File: config.mk
export PLATFORM = ihp-sg13g2
export DESIGN_NAME = pmem_burst_responder_flat
export DESIGN_NICKNAME = d
export VERILOG_FILES = /design/src/rtl/pmem_burst_responder_if.sv /design/src/rtl/pmem_burst_responder.sv /design/src/flat_wrapper.sv
export SDC_FILE = /design/constraint.sdc
export NUM_CORES = 1
export LEC_CHECK = 0
export ABC_AREA = 1
export BUFFER_PORTS_ARGS = -buffer_cell sg13g2_buf_2
export CORE_MARGIN = 20
export CORE_UTILIZATION = 45
export CTS_BUF_LIST = sg13g2_buf_8
export DETAILED_ROUTE_END_ITERATION = 7
export PLACE_DENSITY = 0.75
export SLEW_MARGIN = 20
export SYNTH_ARGS = -nofsm -noshare
export SYNTH_HDL_FRONTEND = slang
export SYNTH_SLANG_ARGS = --single-unit
File: constraint.sdc
create_clock -name clk -period 1.2 [get_ports clk]
set_clock_uncertainty 0.1 [all_clocks]
set_input_delay 0.36 -clock clk [delete_from_list [all_inputs] [get_ports clk]]
set_output_delay 0.36 -clock clk [all_outputs]
set_load 0.1 [all_outputs]
File: src/rtl/pmem_burst_responder_if.sv
// Bus bundle between the cache-side line port (pmem_*) and the DRAM-side burst port (burst_*).
// slave = the burst responder; master = the cache/DRAM environment around it.
interface pmem_burst_responder_if #(
  parameter int LINE_W = 256,
  parameter int BEAT_W = 64,
  parameter int ADDR_W = 32
) ();
  logic [ADDR_W-1:0] pmem_address;
  logic              pmem_read;
  logic              pmem_write;
  logic [LINE_W-1:0] pmem_wdata;
  logic [LINE_W-1:0] pmem_rdata;
  logic              pmem_resp;
  logic [ADDR_W-1:0] burst_address;
  logic              burst_read;
  logic              burst_write;
  logic [BEAT_W-1:0] burst_wdata;
  logic [BEAT_W-1:0] burst_rdata;
  logic              burst_resp;

  modport slave (
    input  pmem_address, pmem_read, pmem_write, pmem_wdata, burst_rdata, burst_resp,
    output pmem_rdata, pmem_resp, burst_address, burst_read, burst_write, burst_wdata
  );

  modport master (
    output pmem_address, pmem_read, pmem_write, pmem_wdata, burst_rdata, burst_resp,
    input  pmem_rdata, pmem_resp, burst_address, burst_read, burst_write, burst_wdata
  );
endinterface

File: src/rtl/pmem_burst_responder.sv
// Turns cache line reads/write-backs into fixed BEATS-beat bursts and pulses pmem_resp per line.
// Optional macro CRITICAL_WORD_FIRST_EN: read bursts start at the beat holding pmem_address.
module pmem_burst_responder #(
  parameter int LINE_W = 256,
  parameter int BEAT_W = 64,
  parameter int ADDR_W = 32
) (
  input logic                    clk,
  input logic                    rst_n,
  pmem_burst_responder_if.slave  bus
);
  localparam int BEATS  = LINE_W / BEAT_W;
  localparam int CNT_W  = (BEATS > 1) ? $clog2(BEATS) : 1;
  localparam int OFF_W  = $clog2(LINE_W / 8);
  localparam int BOFF_W = $clog2(BEAT_W / 8);

  typedef enum logic [1:0] {IDLE, RD_BURST, WR_BURST, DONE} state_t;

  state_t            state_reg;
  logic [CNT_W-1:0]  beat_reg;
  logic [CNT_W-1:0]  last_beat_reg;
  logic [LINE_W-1:0] wline_reg;
  logic [LINE_W-1:0] rline_reg;
  logic [ADDR_W-1:0] addr_reg;
  logic              rd_reg;
  logic              wr_reg;
  logic              resp_reg;
  logic [BEAT_W-1:0] wdata_reg;

  logic [ADDR_W-1:0] line_addr;
  logic [ADDR_W-1:0] rd_addr;
  logic [CNT_W-1:0]  rd_first;
  logic [CNT_W-1:0]  beat_inc;
  logic [BEAT_W-1:0] wslot [BEATS];

  assign line_addr = {bus.pmem_address[ADDR_W-1:OFF_W], {OFF_W{1'b0}}};
  assign beat_inc  = beat_reg + CNT_W'(1);

`ifdef CRITICAL_WORD_FIRST_EN
  // Start at the requested beat; the counter wraps past BEATS-1 and the burst ends one slot before it.
  assign rd_first = bus.pmem_address[OFF_W-1:BOFF_W];
  assign rd_addr  = {bus.pmem_address[ADDR_W-1:BOFF_W], {BOFF_W{1'b0}}};
`else
  assign rd_first = '0;
  assign rd_addr  = line_addr;
`endif

  for (genvar gi = 0; gi < BEATS; gi++) begin : g_wslot
    assign wslot[gi] = wline_reg[gi*BEAT_W +: BEAT_W];
  end

  always_ff @(posedge clk or negedge rst_n) begin
    if (!rst_n) begin
      state_reg     <= IDLE;
      beat_reg      <= '0;
      last_beat_reg <= '0;
      wline_reg     <= '0;
      rline_reg     <= '0;
      addr_reg      <= '0;
      rd_reg        <= 1'b0;
      wr_reg        <= 1'b0;
      resp_reg      <= 1'b0;
      wdata_reg     <= '0;
    end else begin
      case (state_reg)
        IDLE: begin
          // A write-back takes priority over a fill presented in the same cycle.
          if (bus.pmem_write) begin
            wline_reg     <= bus.pmem_wdata;
            addr_reg      <= line_addr;
            beat_reg      <= '0;
            last_beat_reg <= CNT_W'(BEATS - 1);
            wdata_reg     <= bus.pmem_wdata[BEAT_W-1:0];
            wr_reg        <= 1'b1;
            state_reg     <= WR_BURST;
          end else if (bus.pmem_read) begin
            addr_reg      <= rd_addr;
            beat_reg      <= rd_first;
            last_beat_reg <= rd_first - CNT_W'(1);
            rd_reg        <= 1'b1;
            state_reg     <= RD_BURST;
          end
        end
        RD_BURST: begin
          if (bus.burst_resp) begin
            rline_reg[beat_reg*BEAT_W +: BEAT_W] <= bus.burst_rdata;
            if (beat_reg == last_beat_reg) begin
              rd_reg    <= 1'b0;
              resp_reg  <= 1'b1;
              state_reg <= DONE;
            end else begin
              beat_reg <= beat_inc;
            end
          end
        end
        WR_BURST: begin
          if (bus.burst_resp) begin
            if (beat_reg == last_beat_reg) begin
              wr_reg    <= 1'b0;
              resp_reg  <= 1'b1;
              state_reg <= DONE;
            end else begin
              beat_reg  <= beat_inc;
              wdata_reg <= wslot[beat_inc];
            end
          end
        end
        DONE: begin
          resp_reg  <= 1'b0;
          beat_reg  <= '0;
          wdata_reg <= '0;
          state_reg <= IDLE;
        end
        default: state_reg <= IDLE;
      endcase
    end
  end

  assign bus.pmem_rdata    = rline_reg;
  assign bus.pmem_resp     = resp_reg;
  assign bus.burst_address = addr_reg;
  assign bus.burst_read    = rd_reg;
  assign bus.burst_write   = wr_reg;
  assign bus.burst_wdata   = wdata_reg;
endmodule
File: src/flat_wrapper.sv
// flat-port wrapper written by rule: the top's interface ports become plain ports
module pmem_burst_responder_flat 
#(
  parameter int LINE_W = 256,
  parameter int BEAT_W = 64,
  parameter int ADDR_W = 32
)
  (clk, rst_n, bus_pmem_address, bus_pmem_read, bus_pmem_write, bus_pmem_wdata, bus_burst_rdata, bus_burst_resp, bus_pmem_rdata, bus_pmem_resp, bus_burst_address, bus_burst_read, bus_burst_write, bus_burst_wdata);
  pmem_burst_responder_if #(.LINE_W(LINE_W), .BEAT_W(BEAT_W), .ADDR_W(ADDR_W)) bus_i ();
  input logic clk;
  input logic rst_n;
  input wire logic [$bits(bus_i.pmem_address)-1:0] bus_pmem_address;
  input wire logic [$bits(bus_i.pmem_read)-1:0] bus_pmem_read;
  input wire logic [$bits(bus_i.pmem_write)-1:0] bus_pmem_write;
  input wire logic [$bits(bus_i.pmem_wdata)-1:0] bus_pmem_wdata;
  input wire logic [$bits(bus_i.burst_rdata)-1:0] bus_burst_rdata;
  input wire logic [$bits(bus_i.burst_resp)-1:0] bus_burst_resp;
  output wire logic [$bits(bus_i.pmem_rdata)-1:0] bus_pmem_rdata;
  output wire logic [$bits(bus_i.pmem_resp)-1:0] bus_pmem_resp;
  output wire logic [$bits(bus_i.burst_address)-1:0] bus_burst_address;
  output wire logic [$bits(bus_i.burst_read)-1:0] bus_burst_read;
  output wire logic [$bits(bus_i.burst_write)-1:0] bus_burst_write;
  output wire logic [$bits(bus_i.burst_wdata)-1:0] bus_burst_wdata;
  assign bus_i.pmem_address = bus_pmem_address;
  assign bus_i.pmem_read = bus_pmem_read;
  assign bus_i.pmem_write = bus_pmem_write;
  assign bus_i.pmem_wdata = bus_pmem_wdata;
  assign bus_i.burst_rdata = bus_burst_rdata;
  assign bus_i.burst_resp = bus_burst_resp;
  assign bus_pmem_rdata = bus_i.pmem_rdata;
  assign bus_pmem_resp = bus_i.pmem_resp;
  assign bus_burst_address = bus_i.burst_address;
  assign bus_burst_read = bus_i.burst_read;
  assign bus_burst_write = bus_i.burst_write;
  assign bus_burst_wdata = bus_i.burst_wdata;
  pmem_burst_responder #(.LINE_W(LINE_W), .BEAT_W(BEAT_W), .ADDR_W(ADDR_W)) u_core (.clk(clk), .rst_n(rst_n), .bus(bus_i));
endmodule
==> results.py, run 1 <==
metrics = {
    "outcome": {
        "outcome": "finished with violations",
        "failed_checks": "fanout limit, setup timing",
    },
    "cts": {
        "htreeDepth": 4,
        "path_clk_slew_ns": 0.04,
        "root_buffer": "buf_8",
        "cts_tree": "built",
        "cts_buffers": 94,
        "cts_buffer_depth": 3,
        "cts.sinks": 611,
        "clk_latency_ns": 0.38,
    },
    "timing": {
        "worst_slew_pin_slew_ns": 0.265,
        "drv_slew": 0,
        "fmax_ghz": 0.684,
        "hold_violations": 0,
        "slew_headroom_pct": 89.4,
        "setup_viol": 527,
        "hold_slack_ns": 0.0568,
        "period_share_pct": 122,
        "rsz0062_at_grt": "true",
        "fin_ws_ns": -0.261,
        "period_needed_ns": 1.46,
        "drv_fanout": 1,
    },
    "grt": {
        "grt_max_degree": 17,
        "grt_pass1_wl_um": 234000,
        "grt_pass1_vias": 25400,
        "antenna_found_initial": 0,
        "globalRoute.totalOverflow": 0,
        "track_usage_pct": 15.6,
    },
    "routing": {
        "vias_per_cell": 7.16,
        "routed_wl_um": 213000,
        "dr_total_vias": 29600,
        "wire_per_inst_um": 51.5,
        "drt_iter0_markers": 3600,
        "drt_pass1_iterations": 5,
        "drtAntennaViolNets": 0,
        "route.detailed.drc": 0,
    },
    "power_and_ir_drop": {
        "worst_ir_drop_vdd_mv": 31.5,
        "power-per-cell-area_nw_per_um2": 1600,
        "p_leak_nw": 2730,
    },
    "final_layout": {
        "synthToLayoutAreaGrowth_pct": 73.3,
        "diodes": 0,
        "drive_above_1_share_pct": 50.3,
        "multi_input_area_um2": 17900,
        "ff_latch_area_um2": 30600,
        "nets": 4494,
        "fillers": 3068,
        "post-route-util_pct": 79.1,
    },
    "worst_setup_path": {
        "path_cells": "buf_2 > nand2_2 > buf_2 > nor2_2 > buf_8 > buf_16 > buf_2 > nor2_1 > a21oi_1",
        "startpoint": "u_core.beat_reg[0]$_DFFE_PN0P_",
        "critPathMaxStageDelay_ns": 0.23,
        "cp.required_ns": 1.33,
        "r2r-start": "u_core.beat_reg[0]$_DFFE_PN0P_",
        "cp_max_fo": 7,
        "endpoint_kind": "flip-flop",
        "crit_path_top_delay_cell": "dfrbpq_2",
        "cp_common_cell": "buf_2",
        "worstSetupStartpointType": "flip-flop",
        "critical_path_class": "flip-flop to flip-flop",
        "crit_arrival_ns": 1.59,
    },
    "synthesis": {
        "syn_inst": 2607,
        "synthFlopType": "dfrbpq_1",
        "yosysTopAreaCellShare_pct": 61.4,
        "synth_seq_cells": 611,
        "synthesis.area_um2": 48800,
        "yosys-top-cells-area": "dfrbpq_1, mux2_1, nor2_1, a21oi_1, nand2_1",
        "synth_area_leader_cell": "dfrbpq_1",
        "postSynthAreaPerCell_um2": 18.7,
        "synth_warnings": 1,
        "synth_seq_area_share_pct": 61.4,
        "synth_cell_types": 22,
    },
    "die": {
        "tap_cells": 0,
        "ioPinCount": 712,
        "start_util_pct": 45.6,
        "rows": 86,
        "dieHeight_um": 369,
        "fp.dieArea_um2": 136000,
        "die_x_um": 369,
        "core_um2": 107000,
    },
    "placed_design": {
        "routabilityCongestion": 0.599,
        "dp_hpwl_um": 104000,
        "numPortBuffers": 701,
    },
    "worst_hold_path": {
        "min_path_type": "primary input to flip-flop",
        "worstHoldStart": "bus_pmem_address[7]",
    },
    "flow_run": {
        "cap_violations": 0,
    },
}
-- kinds of logic after synthesis --
group                  Yosys count  synth area share (%)
AO/OA/AOI/OAI                  392                  7.30
buffers and inverters          311                  6.32
flip-flops                     611                  61.4
multiplexers                   219                  8.15
other                            1                0.0149
AND/OR/NAND/NOR               1073                  16.8
-- layout by cell type, fill, tap and decap left out, types with 69 or more instances in the layout --
master	count
a21oi_1	147
a21oi_2	176
buf_1	478
buf_16	440
buf_2	427
buf_8	297
dfrbpq_1	257
dfrbpq_2	354
inv_1	136
mux2_1	219
nand2_1	257
nand2_2	90
nand3_1	71
nor2_1	268
nor2_2	251
o21ai_1	69
-- cells in the mapped netlist, types with 57 or more instances --
master and n:
dfrbpq_1 611, nor2_1 514, nand2_1 340, a21oi_1 322
mux2_1 219, inv_1 136, nand3_1 71, buf_4 70
nor2b_1 70, o21ai_1 69, nand2b_1 64, buf_2 57
-- repair_timing --
| item | 4_1_cts | 5_1_grt |
|---|---|---|
| setup buffers | 173 | 234 |
| resized for setup | 1548 | 671 |
| hold buffers | 0 | 23 |
| endpoints found under the hold margin | 0 | 23 |
| setup endpoints to repair | 737 | 686 |
| pin swaps | 45 | 57 |
-- worst paths after layout --
path / slack [ns] / endpoint / cells after the start
setup / recovery: -0.26 / u_core.bus.pmem_rdata[246]$_DFFE_PN0P_ / 9
hold / removal: 0.06 / u_core.bus.burst_address[7]$_DFFE_PN0P_ / 2
setup reg to reg: -0.26 / u_core.bus.pmem_rdata[246]$_DFFE_PN0P_ / 9
hold reg to reg: 0.20 / u_core.wline_reg[60]$_DFFE_PN0P_ / 2
max in group asynchronous: 0.15 / u_core.wline_reg[166]$_DFFE_PN0P_ / 6
min in group asynchronous: 0.28 / u_core.bus.pmem_rdata[17]$_DFFE_PN0P_ / 3
-- through the flow --
step                      total power, mW  instance area (um^2)  setup TNS [ns]  cells  worst slack, ns
after floorplan                      76.0                 48800               0   2611           0.0183
after global placement               87.7                 59700         -101.99   3620           -0.302
after global routing                  138                 84500          -92.14   4140           -0.295
after CTS                             119                 75800           -9.14   3890          -0.0568
final                                 135                 84500          -34.16   4140           -0.261
after detailed placement             88.4                 59800         -119.69   3624           -0.479
-- final cells by class --
class | instances | share of cell area (%)
Multi-Input combinational cell | 1684 | 21.2
Timing Repair Buffer | 1603 | 38.9
Clock inverter | 2 | 0.0193
Sequential cell | 611 | 36.2
Clock buffer | 97 | 2.71
Tie cell | 5 | 0.0429
Inverter | 138 | 0.900
-- worst max-delay path, delay by kind of cell (launching register included) --
family,cells,cell delay (ns)
simple gates,3,0.22
buf+inv,5,0.58
compound gates,1,0.17
flops,1,0.23
-- power by group --
group	switching [mW]	internal, mW	total, mW
sequential	7.77	42.4	50.2
clock	6.12	5.98	12.1
combinational	38.2	34.4	72.6
total	52.1	82.8	135
-- metal layers --
| layer | global-route usage [%] | routed length [um] | vias to the layer above |
|---|---|---|---|
| Metal1 | - | - | 12000 |
| Metal2 | 41.5 | 104000 | 14700 |
| Metal4 | 3.32 | 38500 | 124 |
| Metal3 | 20.1 | 70000 | 2875 |
| Metal5 | 0.0174 | 481 | - |
Note: power is estimated with default switching activity, not from simulation.
==> run 2, diff against run 1 <==
--- a/config.mk
+++ b/config.mk
@@ -9,7 +9,6 @@
 export BUFFER_PORTS_ARGS = -buffer_cell sg13g2_buf_2
 export CORE_MARGIN = 20
 export CORE_UTILIZATION = 45
-export CTS_BUF_LIST = sg13g2_buf_8
 export DETAILED_ROUTE_END_ITERATION = 7
 export PLACE_DENSITY = 0.75
 export SLEW_MARGIN = 20
==> run 2 against run 1 <==
The run still ends with fanout limit, setup timing unresolved. Routed wire length down 11%. Fmax up 2.0%. Global-route usage down 0.85 points. Critical path type unchanged. Sequential power down 2%. Flip-flop and latch count unchanged. Clock power up 55%. Worst setup slack better by 0.029 ns. Combinational power down 10%.
==> results.py, run 2 (same netlist as run 1, synthesis figures left out) <==
metrics = {
    "worst_setup_path": {
        "crit_arrival_ns": 1.52,
        "worstSetupStartpointType": "flip-flop",
        "r2r-start": "u_core.beat_reg[1]$_DFFE_PN0P_",
        "cp.required_ns": 1.29,
        "endpoint_kind": "flip-flop",
        "startpoint": "u_core.beat_reg[1]$_DFFE_PN0P_",
        "cp_max_fo": 8,
        "critical_path_class": "flip-flop to flip-flop",
    },
    "die": {
        "tap_cells": 0,
        "die_x_um": 369,
        "start_util_pct": 45.6,
        "dieHeight_um": 369,
        "fp.dieArea_um2": 136000,
        "rows": 86,
        "ioPinCount": 712,
        "core_um2": 107000,
    },
    "power_and_ir_drop": {
        "p_leak_nw": 2840,
        "pwr-share-clk_pct": 14.1,
        "internal_power_mw": 83.6,
        "p_sw_mw": 49.7,
        "pwr-share-seq_pct": 37.1,
        "switching_share_pct": 37.3,
        "power_frac_comb_pct": 48.9,
        "worst_ir_drop_vdd_mv": 55.2,
        "power-per-cell-area_nw_per_um2": 1630,
        "finalPower_mw": 133,
    },
    "cts": {
        "cts_buffer_depth": 3,
        "root_buffer": "buf_16",
        "htreeDepth": 4,
        "path_clk_slew_ns": 0.03,
        "cts_tree": "built",
        "cts.sinks": 611,
        "clk_latency_ns": 0.34,
        "cts_buffers": 94,
    },
    "final_layout": {
        "final_cells": 3939,
        "final_cell_mix": "buf_2, buf_16, buf_8",
        "fillers": 3322,
        "synthToLayoutAreaGrowth_pct": 67.2,
        "design_area_um2": 81500,
        "nets": 4294,
        "drive_above_1_share_pct": 51.5,
        "final_common_cell": "buf_2",
        "diodes": 0,
    },
    "placed_design": {
        "place_area_um2": 59800,
        "dp_hpwl_um": 104000,
        "routabilityCongestion": 0.599,
        "dp.cells": 3624,
        "numPortBuffers": 701,
    },
    "timing": {
        "worst_slew_pin_slew_ns": 0.284,
        "drv_slew": 0,
        "period_needed_ns": 1.43,
        "hold_slack_ns": 0.115,
        "fmax_ghz": 0.698,
        "setup_viol": 404,
        "fin_ws_ns": -0.232,
        "finalSetupTns_ns": -21.29,
        "slew_headroom_pct": 88.7,
        "rsz0062_at_grt": "true",
        "drv_fanout": 1,
        "hold_violations": 0,
        "period_share_pct": 119,
    },
    "grt": {
        "track_usage_pct": 14.7,
        "antenna_found_initial": 0,
        "grt_pass1_vias": 24400,
        "globalRoute.totalOverflow": 0,
        "grt_pass1_wl_um": 222000,
        "grt_max_degree": 17,
    },
    "routing": {
        "drtAntennaViolNets": 0,
        "routed_wl_um": 190000,
        "wire_per_inst_um": 48.2,
        "drt_iter0_markers": 2836,
        "route.detailed.drc": 0,
        "metal3WireLength_um": 64700,
        "dr_total_vias": 27400,
        "vias_per_cell": 6.96,
        "wl_metal4_um": 27200,
        "drt_pass1_iterations": 5,
        "wl_metal2_um": 97900,
    },
    "worst_hold_path": {
        "worstHoldStart": "bus_pmem_wdata[35]",
        "min_path_type": "primary input to flip-flop",
    },
    "outcome": {
        "failed_checks": "fanout limit, setup timing",
        "outcome": "finished with violations",
    },
    "flow_run": {
        "cap_violations": 0,
    },
}
run 2: cell count changes in the layout (fill, tap and decap cells not counted), moves of 16 or more:
cell,delta
nor2_1,+21
dfrbpq_2,-16
buf_16,-54
nor2_2,-21
buf_8,+56
nand2_1,+19
dfrbpq_1,+16
buf_1,-177
nand2_2,-19
dlygate4sd3_1,-22
run 2: worst max-delay path, cell delays in order, from the launching register on:
cell	delay [ns]
dfrbpq_2	0.23
nor2b_2	0.16
buf_8	0.10
buf_2	0.08
buf_8	0.10
buf_16	0.08
nand2_2	0.04
nand2_1	0.06
nor2_1	0.08
nor2_2	0.07
nor2_2	0.07
nor2b_1	0.12
run 2: layout make-up:
class / count / area [um^2] / area share [%]
timing repair buffer: 1403 / 28000 / 34.3
tie: 5 / 36.3 / 0.0445
clock buffer: 98 / 4450 / 5.45
sequential: 611 / 30500 / 37.5
multi-input combinational: 1684 / 17800 / 21.8
inverter: 138 / 760 / 0.932
run 2: timing repair:
item / in CTS / in global routing
hold endpoints to repair: 1 / 0
hold buffers: 1 / 0
gates cloned: 0 / 0
pin swaps: 57 / 37
gates resized for setup: 1217 / 813
setup buffers: 123 / 106
endpoints found under the setup margin: 677 / 465
run 2: path summary, 6_finish.rpt:
| kind | slack (ns) | to | cells after the start |
|---|---|---|---|
| max in group asynchronous | 0.16 | u_core.bus.pmem_rdata[148]$_DFFE_PN0P_ | 5 |
| min | 0.12 | u_core.wline_reg[35]$_DFFE_PN0P_ | 3 |
| min in group asynchronous | 0.32 | u_core.bus.pmem_rdata[73]$_DFFE_PN0P_ | 3 |
| max | -0.23 | u_core.bus.burst_wdata[50]$_DFFE_PN0P_ | 11 |
| min reg2reg | 0.19 | u_core.wline_reg[60]$_DFFE_PN0P_ | 2 |
| max reg2reg | -0.23 | u_core.bus.burst_wdata[50]$_DFFE_PN0P_ | 11 |
run 2: layer usage:
layer | up-vias | part of all wire [%] | track usage [%]
Metal5 | - | 0.089 | 0
Metal4 | 30 | 14 | 2.74
Metal3 | 2147 | 34 | 19.4
Metal2 | 13700 | 52 | 39.1
Metal1 | 11600 | - | -
run 2: per-stage QoR:
| step | setup WS, ns | utilization (%) |
|---|---|---|
| 6_report | -0.232 | 76.3 |
| 5_1_grt | -0.298 | 76.3 |
| 4_1_cts | -0.0511 | 69.4 |
| 3_5_place_dp | -0.479 | 55.9 |
| 3_3_place_gp | -0.302 | 55.9 |
| 2_1_floorplan | 0.0183 | - |
run 2: power by group through the flow:
stage               sequential [mW]  clock, mW  combinational [mW]
global route                   49.9       19.3                67.3
floorplan                      63.2          0                12.8
global placement               44.9          0                42.7
CTS                            47.5       18.0                56.2
finish                         49.4       18.7                65.1
detailed placement             45.1          0                43.3
